[config.mk]
export PLATFORM = ihp-sg13g2
export DESIGN_NAME = i2c_master_word_adapter
export DESIGN_NICKNAME = d
export VERILOG_FILES = /design/src/rtl/i2c_master_word_adapter.sv
export SDC_FILE = /design/constraint.sdc
export NUM_CORES = 1
export LEC_CHECK = 0
export ABC_AREA = 1
export BUFFER_PORTS_ARGS = -buffer_cell sg13g2_buf_2
export CAP_MARGIN = 25
export CORE_MARGIN = 20
export CORE_UTILIZATION = 30
export DETAILED_ROUTE_END_ITERATION = 8
export PLACE_DENSITY = 0.48
export SYNTH_ARGS = -nofsm -noshare
export SYNTH_HDL_FRONTEND = slang
export SYNTH_SLANG_ARGS = --single-unit
[constraint.sdc]
create_clock -name clk -period 2.2 [get_ports clk]
set_clock_uncertainty 0.05 [all_clocks]
set_input_delay 0.11 -clock clk [delete_from_list [all_inputs] [get_ports clk]]
set_output_delay 0.11 -clock clk [all_outputs]
set_load 0.05 [all_outputs]
[src/rtl/i2c_master_word_adapter.sv]
// Splits processor words into I2C driver bytes (MSB first) and assembles read bytes back into words.
// Optional watchdog enabled by defining I2C_WORD_ADAPTER_TIMEOUT_EN.
module i2c_master_word_adapter #(
  parameter int unsigned DATA_WIDTH     = 32,
  parameter int unsigned I2C_DATA_WIDTH = 8,
  parameter int unsigned TIMEOUT_CYCLES = 1024
) (
  input  logic                      clk,
  input  logic                      rst,
  input  logic                      req_valid,
  output logic                      req_ready,
  input  logic                      req_rw,
  input  logic [DATA_WIDTH-1:0]     req_word,
  output logic                      start_transaction,
  output logic                      rw,
  input  logic                      drv_ready,
  output logic [I2C_DATA_WIDTH-1:0] drv_data_in,
  input  logic [I2C_DATA_WIDTH-1:0] drv_data_out,
  output logic [DATA_WIDTH-1:0]     rd_word,
  output logic                      done,
  output logic                      error
);

  localparam int unsigned N  = DATA_WIDTH / I2C_DATA_WIDTH;
  localparam int unsigned CW = $clog2(N + 1);

  localparam logic [2:0] IDLE  = 3'd0;
  localparam logic [2:0] START = 3'd1;
  localparam logic [2:0] XFER  = 3'd2;
  localparam logic [2:0] DRAIN = 3'd3;
  localparam logic [2:0] DONE  = 3'd4;

  logic [2:0]            state;
  logic [CW-1:0]         cnt;
  logic                  rdy_q;
  logic [DATA_WIDTH-1:0] word_q;
  logic [DATA_WIDTH-1:0] shifted_in;
  logic                  rise;
  logic                  fall;
  logic                  last_byte;

  assign rise       = drv_ready & ~rdy_q;
  assign fall       = ~drv_ready & rdy_q;
  assign last_byte  = (cnt == CW'(N - 1));
  assign shifted_in = (word_q << I2C_DATA_WIDTH) | DATA_WIDTH'(drv_data_out);

  assign req_ready         = (state == IDLE);
  assign start_transaction = (state == START);
  assign done              = (state == DONE);

`ifdef I2C_WORD_ADAPTER_TIMEOUT_EN
  localparam int unsigned WW = $clog2(TIMEOUT_CYCLES + 1);
  logic [WW-1:0] wd;
  logic          err_q;
  assign error = err_q;
`else
  assign error = 1'b0;
`endif

  always_ff @(posedge clk or posedge rst) begin
    if (rst) begin
      state       <= IDLE;
      cnt         <= '0;
      rdy_q       <= 1'b0;
      word_q      <= '0;
      rw          <= 1'b0;
      drv_data_in <= '0;
      rd_word     <= '0;
`ifdef I2C_WORD_ADAPTER_TIMEOUT_EN
      wd          <= '0;
      err_q       <= 1'b0;
`endif
    end else begin
      rdy_q <= drv_ready;
      case (state)
        IDLE: begin
          if (req_valid) begin
            word_q <= req_word;
            rw     <= req_rw;
            cnt    <= '0;
            state  <= START;
`ifdef I2C_WORD_ADAPTER_TIMEOUT_EN
            wd     <= '0;
            err_q  <= 1'b0;
`endif
          end
        end
        START: state <= XFER;
        XFER: begin
          if (rise && cnt < CW'(N)) begin
            cnt <= cnt + 1'b1;
            if (!rw) begin
              drv_data_in <= word_q[DATA_WIDTH-1 -: I2C_DATA_WIDTH];
              word_q      <= word_q << I2C_DATA_WIDTH;
              if (last_byte) state <= DRAIN;
            end else begin
              word_q <= shifted_in;
              // Loaded on entry to DONE so rd_word is valid while done is high.
              if (last_byte) begin
                rd_word <= shifted_in;
                state   <= DONE;
              end
            end
          end
        end
        DRAIN: if (fall) state <= DONE;
        DONE:  state <= IDLE;
        default: state <= IDLE;
      endcase
`ifdef I2C_WORD_ADAPTER_TIMEOUT_EN
      if (state == START || state == XFER || state == DRAIN) begin
        if (rise || fall) begin
          wd <= '0;
        end else if (wd == WW'(TIMEOUT_CYCLES - 1)) begin
          err_q <= 1'b1;
          state <= IDLE;
        end else begin
          wd <= wd + 1'b1;
        end
      end
`endif
    end
  end

endmodule

== After elaboration in Yosys (flattened, before gate mapping) ==
Cells that the tools add are included.

* Register bits after elaboration: 80
* Input port bits: 45
* Output and inout bits: 45
* Logic and storage cells: 46

* Add/subtract/negate cells: 1
* Order comparisons: 1
* Eq/ne operators: 9
* Multiplexer cells: 14
* Bitwise operators: 6
* Reduce and logical (&&, ||, !) cells: 8

{| class="wikitable"
|+ Operator list
! operator !! count
|-
| $mux 32 || 3
|-
| $pmux 32 s2 || 1
|-
| $or 32x8->32 || 1
|-
| $mux 3 || 8
|-
| $pmux 3 s4 || 1
|-
| $eq 3x2->1 const B || 3
|-
| $ne 2x2->1 const B || 4
|-
| $reduce_and 4->1 || 2
|-
| $pmux 3 s2 || 1
|-
| $reduce_and 3->1 || 2
|-
| $add 3x1->3 const B || 1
|-
| $eq 3x1->1 const B || 1
|-
| $eq 3x3->1 const B || 1
|-
| $logic_not 3->1 || 1
|-
| $lt 3x3->1 const B || 1
|-
| $not 1->1 || 3
|-
| $and 1x1->1 || 2
|-
| $reduce_and 2->1 || 1
|-
| $reduce_bool 2->1 || 1
|-
| $logic_and 1x1->1 || 1
|}

== Logic depth before layout (Yosys ltp) ==
Gate-level depths: netlist of run 1.

* Depth in word-level cells: 5
* Depth in mapped cells: 10
* Depth with buffers taken out: 7

== Worst setup path after synthesis of run 1 ==
No wires, ideal clock.

* Path kind: register to register
* Start point: reg state[1]
* End point: reg cnt[1]
* Library setup time: 126 ps
* Data arrival time: 1305 ps
* Data required time: 2024 ps
* Path slack: 719 ps
* Stages on the path, launching flop included: 8
* Path buffers: 2
* Period minus slack after synthesis: 1481 ps
* Path through: dfrbpq_1 nor3_1 nand2_1 nand2_2 buf_8 buf_8 nand2_1 o21ai_1

* Word-level cells in the longest chain between the ends: 3

{| class="wikitable"
|+ Ends and longest elaborated chain
! item !! line !! source
|-
| start, declared || 33 || <nowiki>logic [2:0] state;</nowiki>
|-
| start signal, assigned || 62 || <nowiki>state <= IDLE;</nowiki>
|-
| start signal, assigned || 81 || <nowiki>state <= START;</nowiki>
|-
| start signal, assigned || 88 || <nowiki>START: state <= XFER;</nowiki>
|-
| $logic_not 3->1 (*) || - ||
|-
| via req_ready || 11 || <nowiki>output logic req_ready,</nowiki>
|-
| $ne 2x2->1 (no line) / $reduce_bool 2->1 (equally long branches) || - ||
|-
| $reduce_and 3->1 (no line) || - ||
|-
| end signal, assigned || 91 || <nowiki>cnt <= cnt + 1'b1;</nowiki>
|-
| end, declared || 34 || <nowiki>logic [CW-1:0] cnt;</nowiki>
|}

Mark *: on every way through the listed nets, which the timed path passes. The rest lies on a longest branch.
A chain may end at the register's enable or synchronous reset.

== Worst setup path after layout of run 1 ==
* Start point: reg state[1]
* End point: reg word_q[17]

* Word-level cells in the longest chain between the ends: 3

{| class="wikitable"
|+ Ends and longest elaborated chain
! item !! line !! source
|-
| $eq 3x2->1 / $logic_not 3->1 (equally long branches) || 75 || <nowiki>case (state)</nowiki>
|-
| $ne 2x2->1 (no line) / $reduce_bool 2->1 (equally long branches) || - ||
|-
| $reduce_and 3->1 (no line) || - ||
|-
| end signal, assigned || 78 || <nowiki>word_q <= req_word;</nowiki>
|-
| end signal, assigned || 94 || <nowiki>word_q <= word_q << I2C_DATA_WIDTH;</nowiki>
|-
| end signal, assigned || 97 || <nowiki>word_q <= shifted_in;</nowiki>
|-
| end, declared || 36 || <nowiki>logic [DATA_WIDTH-1:0] word_q;</nowiki>
|}

Parallel ways exist; a longest one is shown, timed or not.

==> results.py, run 1 <==
metrics = {
    "grt": {
        "grt.total_usage_pct": 5.58,
        "grt_overflow": 0,
        "grt_pass1_wl_um": 23000,
        "antenna_found_initial": 0,
        "grt_max_degree": 17,
        "grt_pass1_vias": 3468,
    },
    "timing": {
        "drv_fanout": 1,
        "fin_setup_tns_ns": 0,
        "period_share_pct": 76.1,
        "finalSetupViolations": 0,
        "tightest_slew_ns": 0.345,
        "max_slew_margin_pct": 86.3,
        "fmax_mhz": 597,
        "period_needed_ns": 1.67,
        "maxSlewViolCount": 0,
        "rsz0062_at_grt": "false",
        "hold_viol": 0,
    },
    "setup_path": {
        "worstPathMaxFanout": 8,
        "worstPathArrival_ns": 1.80,
        "crit_path_start_kind": "register",
        "required_ns": 2.33,
        "endpoint_kind": "register",
        "path_class": "reg -> reg",
    },
    "clocking": {
        "clkLatencyLatePin_ns": 0.30,
        "path_clk_slew_ns": 0.03,
        "cts_setup_buffers": 0,
        "clock-sinks": 80,
        "htree_num_levels": 4,
        "cts_resized": 0,
        "cts_tree": "done",
        "cts_root_buf": "buf_8",
        "numCtsBuffers": 17,
        "clockBufferDepth": 2,
    },
    "run_status": {
        "status": "finished with violations",
        "violations": "fanout limit",
    },
    "layout": {
        "drive_gt1_share_pct": 21.2,
        "finalInstanceArea_um2": 8850,
        "stdcell_count": 584,
        "diodes": 0,
        "nets": 631,
        "area_growth_pct": 27.4,
    },
    "yosys": {
        "synth_seq_area_share_pct": 56.4,
        "synthCells": 427,
        "synth_flop_cell": "dfrbpq_1",
        "ys_types": 20,
        "ys_warn_count": 1,
        "syn_nets": 472,
        "syn-mean-instance-area_um2": 16.3,
        "yosysTopAreaCellShare_pct": 56.4,
        "synth.top_cells.by_area": "dfrbpq_1 (56%), nand2_1 (11%), o21ai_1 (8.7%)",
        "ys_ff_latch": 80,
        "synth.cell_area_um2": 6950,
        "yosysMostFrequentCell": "nand2_1",
        "synth_top_area_cell": "dfrbpq_1",
        "synth_common_cells": "nand2_1 (103), dfrbpq_1 (80), o21ai_1 (67)",
    },
    "place": {
        "dp.cells": 539,
        "portBuffers": 88,
        "dpl.hpwl_um": 11700,
        "placed_area_um2": 7640,
        "gp_congestion": 0.497,
    },
    "floorplanning": {
        "io_pins": 90,
        "core_area_um2": 22400,
        "die_h_um": 192,
        "tap_cells": 0,
        "die_w_um": 192,
        "row_count": 39,
        "start_util_pct": 31.1,
        "dieArea_um2": 36900,
    },
    "drt": {
        "first_pass_iters": 4,
        "drc": 0,
        "wirelength_um": 14800,
        "viasPerCell": 5.42,
        "route.vias.total": 3167,
        "drt_iter0_drc": 131,
        "antenna_left": 0,
        "post_drt_wl_per_cell_um": 25.4,
    },
    "power_and_ir_drop": {
        "leakagePower_uw": 0.902,
        "p_per_area_nw_per_um2": 406,
        "vdd_drop_max_uv": 3420,
        "p_total_uw": 3590,
    },
    "min_path": {
        "hold_path.class": "in -> reg",
    },
    "job": {
        "maxCapViolations": 0,
    },
}
final timing paths:
check                        startpoint        endpoint  slack, ns  depth (start not counted)
max                            state[1]      word_q[17]       0.53                          9
min reg2reg                 rd_word[30]     rd_word[30]       0.24                          2
max reg2reg                    state[1]      word_q[17]       0.53                          9
max in group asynchronous           rst      word_q[12]       1.40                          5
min                        req_word[22]      word_q[22]       0.02                          3
min in group asynchronous           rst  drv_data_in[3]       0.12                          2
area by class of cell:
cell class / instances / area [um2]
Clock buffer: 17 / 749
Fill cell: 1413 / 13500
Inverter: 53 / 305
Multi-Input combinational cell: 269 / 2260
Sequential cell: 80 / 3920
Tie cell: 1 / 7.26
Timing Repair Buffer: 164 / 1610
through the flow:
stage | util [%] | hold slack [ns] | setup slack (ns)
after floorplan | - | 0.0922 | 0.444
after detailed placement | 34.2 | 0.163 | 0.529
after global placement | 34.2 | 0.161 | 0.613
after global routing | 39.6 | 0.00618 | 0.416
final | 39.6 | 0.0185 | 0.526
after CTS | 39.4 | 0.00318 | 0.532
kinds of logic after synthesis:
logic type / Yosys count / share of synthesized area (%)
flops: 80 / 56.4
buf+inv: 77 / 11.0
other cells: 1 / 0.104
compound gates: 94 / 12.8
simple gates: 175 / 19.6
critical path: stages (launching register included):
cell      delay [ns]
dfrbpq_1        0.23
inv_2           0.05
nor3_2          0.28
buf_1           0.18
buf_1           0.19
buf_1           0.18
buf_1           0.19
nand2_1         0.08
o21ai_1         0.06
a21oi_2         0.07
flip-flops by register name (all words and copies together), names as in the netlist:
signal	cells
rw	1
drv_data_in	8
rd_word	32
rdy_q	1
cnt	3
state	3
word_q	32
placed cells by master (no fill, tap or decap), drive strengths merged:
| cell type | Yosys | final |
|---|---|---|
| nor2b | 1 | 1 |
| nor3 | 5 | 5 |
| buf | 24 | 153 |
| nand2 | 106 | 106 |
| dlygate4sd3 | 0 | 28 |
| tielo | 1 | 1 |
| nand2b | 15 | 15 |
| nand3 | 13 | 13 |
| nor2 | 35 | 35 |
| a21oi | 27 | 27 |
| o21ai | 67 | 67 |
| dfrbpq | 80 | 80 |
| inv | 53 | 53 |
layer usage:
layer   wire length (um)  part of all wire (%)  vias up  global-route usage [%]
Metal1                 -                     -     1718                       -
Metal3              6680                    45       12                    9.03
Metal4                34                  0.23        0                       0
Metal2              8110                    55     1437                    13.8
Metal5                 0                     0        -                       0
timing repair:
item / CTS / global route
hold buffers: 25 / 3
hold endpoints to repair: 25 / 3
endpoints found under the setup margin: 0 / 0
where the power goes:
group          total [uW]  internal [uW]  switching, uW
clock                1560           1090            468
sequential           1940           1940          0.440
combinational        96.7           54.0           42.6
Note: power is estimated with default switching activity, not from simulation.
==> run 2, diff against run 1 <==
--- a/config.mk
+++ b/config.mk
@@ -5,13 +5,13 @@
 export SDC_FILE = /design/constraint.sdc
 export NUM_CORES = 1
 export LEC_CHECK = 0
-export ABC_AREA = 1
+export ABC_AREA = 0
 export BUFFER_PORTS_ARGS = -buffer_cell sg13g2_buf_2
 export CAP_MARGIN = 25
 export CORE_MARGIN = 20
 export CORE_UTILIZATION = 30
 export DETAILED_ROUTE_END_ITERATION = 8
-export PLACE_DENSITY = 0.48
+export PLACE_DENSITY = 0.49
 export SYNTH_ARGS = -nofsm -noshare
 export SYNTH_HDL_FRONTEND = slang
 export SYNTH_SLANG_ARGS = --single-unit
==> constraint.sdc (replaced) <==
create_clock -name clk -period 1.6 [get_ports clk]
set_clock_uncertainty 0.05 [all_clocks]
set_input_delay 0.08 -clock clk [delete_from_list [all_inputs] [get_ports clk]]
set_output_delay 0.08 -clock clk [all_outputs]
set_load 0.05 [all_outputs]
==> run 2 against run 1 <==
Core utilization grew 0.33 points. The run still ends with fanout limit unresolved. Via count shrank 28%. Critical path type unchanged. Sequential share of layout area grew 1.8 points. Clock power grew 36%. Non-clock buffer count shrank 19. Combinational power grew to 27 times the previous value.
==> results.py, run 2 <==
metrics = {
    "clocking": {
        "cts_root_buf": "buf_8",
        "path_clk_slew_ns": 0.03,
        "clkLatencyLatePin_ns": 0.30,
        "cts_resized": 0,
        "cts_tree": "done",
        "htree_num_levels": 4,
        "clock-sinks": 80,
        "clockBufferDepth": 2,
        "numCtsBuffers": 17,
    },
    "grt": {
        "antenna_found_initial": 0,
        "busiest_layer": "Metal2",
        "grt_pass1_vias": 2691,
        "grt_overflow": 0,
        "grt_use_metal3_pct": 9.15,
        "grt_pass1_wl_um": 19200,
        "gr-usage-metal4_pct": 0,
        "metal2_usage_pct": 10.6,
        "grt.total_usage_pct": 4.90,
        "grt_max_degree": 17,
    },
    "drt": {
        "wl_metal4_um": 31,
        "route.vias.total": 2282,
        "first_pass_iters": 4,
        "wl_metal2_um": 5920,
        "drc": 0,
        "drt_iter0_drc": 96,
        "post_drt_wl_per_cell_um": 31.2,
        "wirelength_um": 12500,
        "metal3WireLength_um": 6540,
        "antenna_left": 0,
        "viasPerCell": 5.69,
    },
    "yosys": {
        "synth_common_cells": "mux2_1 (105), dfrbpq_1 (80), and2_1 (13)",
        "yosysMostFrequentCell": "mux2_1",
        "synth_seq_area_share_pct": 59.1,
        "synth.cell_area_um2": 6630,
        "synth_top_area_cell": "dfrbpq_1",
        "ys_ff_latch": 80,
        "synth_flop_cell": "dfrbpq_1",
        "ys_warn_count": 1,
        "syn-mean-instance-area_um2": 26.1,
        "synth.top_cells.by_area": "dfrbpq_1 (59%), mux2_1 (29%), buf_16 (2.1%)",
        "synthCells": 254,
        "syn_nets": 299,
        "yosysTopAreaCellShare_pct": 59.1,
        "ys_types": 24,
    },
    "place": {
        "gp_congestion": 0.528,
        "placed_area_um2": 7390,
        "post-place-ws_ns": 0.150,
        "dpl.hpwl_um": 10000,
        "portBuffers": 88,
    },
    "timing": {
        "fmax_mhz": 695,
        "drv_fanout": 1,
        "maxSlewViolCount": 0,
        "hold_viol": 0,
        "finalSetupViolations": 0,
        "tightest_slew_ns": 0.246,
        "period_needed_ns": 1.44,
        "fin_setup_tns_ns": 0,
        "finalWorstSetupSlack_ns": 0.162,
        "rsz0062_at_grt": "false",
        "whs_ns": 0.0174,
        "period_share_pct": 89.9,
        "max_slew_margin_pct": 90.2,
    },
    "setup_path": {
        "worstPathArrival_ns": 1.57,
        "endpoint_kind": "register",
        "cp_top_family": "buffers and inverters",
        "crit_buf_inv": 2,
        "required_ns": 1.73,
        "path_cells": "nor2b_2 -> nand2_1 -> buf_1 -> buf_1 -> mux2_1 -> mux2_1",
        "worstPathMaxFanout": 8,
        "rrSetupSlack_ns": 0.16,
        "crit_slowest_cell": "dfrbpq_1",
        "cpPeakStageDelay_ns": 0.25,
        "path_class": "reg -> reg",
        "crit_path_start_kind": "register",
    },
    "layout": {
        "fillers": 1256,
        "drive_gt1_share_pct": 29.4,
        "area_growth_pct": 28.2,
        "multiInputGateArea_um2": 2350,
        "final_cell_mix": "mux2_1 (105), buf_2 (93), dfrbpq_1 (80)",
        "finalInstanceArea_um2": 8500,
        "final_common_cell": "mux2_1",
        "diodes": 0,
        "reg.largest.list": "rd_word x32, word_q x32, drv_data_in x8",
        "nets": 448,
        "sequential_cell_area_um2": 3920,
    },
    "power_and_ir_drop": {
        "p_per_area_nw_per_um2": 1070,
        "p_total_uw": 9070,
        "leakagePower_uw": 0.872,
        "vdd_drop_max_uv": 8310,
    },
    "floorplanning": {
        "die_w_um": 189,
        "start_util_pct": 31.1,
        "die_h_um": 189,
        "tap_cells": 0,
        "io_pins": 90,
        "row_count": 38,
        "core_area_um2": 21300,
        "dieArea_um2": 35600,
    },
    "job": {
        "maxCapViolations": 0,
    },
    "run_status": {
        "status": "finished with violations",
        "violations": "fanout limit",
    },
    "min_path": {
        "hold_path.class": "in -> reg",
    },
}
run 2: cell types whose count changed in the layout (fill, tap and decap cells not counted), sizes merged, moves of 3 or more:
cell and change:
mux2 +105, nand2 -99, o21ai -63, inv -47
nor2 -32, a21oi -26, nand2b -15, and2 +13
buf -12, nand3 -12, dlygate4sd3 -7, nand4 +4
a22oi +3, nor2b +3
run 2: layout make-up:
type | count | area share [%]
clock buffers | 17 | 8.81
inverters | 6 | 0.427
multi-input cells | 152 | 27.6
flip-flops and latches | 80 | 46.1
tie cells | 1 | 0.0854
repair buffers | 145 | 17.0
run 2: per-layer routing:
metal	vias to the layer above	share of wire (%)
Metal1	1256	-
Metal2	1020	47
Metal3	6	52
Metal4	0	0.25
Metal5	-	0
run 2: metrics by stage:
stage	std cells	utilization (%)
global route	401	39.9
global placement	362	34.7
detailed placement	362	34.7
CTS	390	39.0
floorplan	254	-
finish	401	39.9
run 2: power by group:
part / switching (uW) / internal (uW)
clock: 622 / 1490
sequential: 369 / 3930
combinational: 1370 / 1280
total: 2360 / 6710
run 2: what timing repair did:
action | in CTS | in global routing
setup buffers | 0 | 1
endpoints found under the setup margin | 0 | 1
hold endpoints to repair | 11 | 10
hold buffers | 11 | 10
run 2: worst paths after layout:
check	startpoint	to	cells after the start
setup / recovery	state[1]	word_q[18]	6
hold / removal	req_word[10]	word_q[10]	3
setup reg to reg	state[1]	word_q[18]	6
hold reg to reg	cnt[2]	cnt[2]	2
max in group asynchronous	rst	word_q[27]	5
min in group asynchronous	rst	rd_word[2]	3
run 2: logic make-up after synthesis:
logic type | Yosys count | synth area share [%]
AO/OA/AOI/OAI | 10 | 1.56
AND/OR/NAND/NOR | 37 | 5.12
multiplexers | 105 | 28.7
buffers and inverters | 21 | 5.36
other | 1 | 0.109
flip-flops | 80 | 59.1
run 2: worst reg2reg max path, stage by stage (launching register included):
cell and delay, ns:
dfrbpq_1 0.25, nor2b_2 0.19, nand2_1 0.11, buf_1 0.20
buf_1 0.24, mux2_1 0.19, mux2_1 0.11
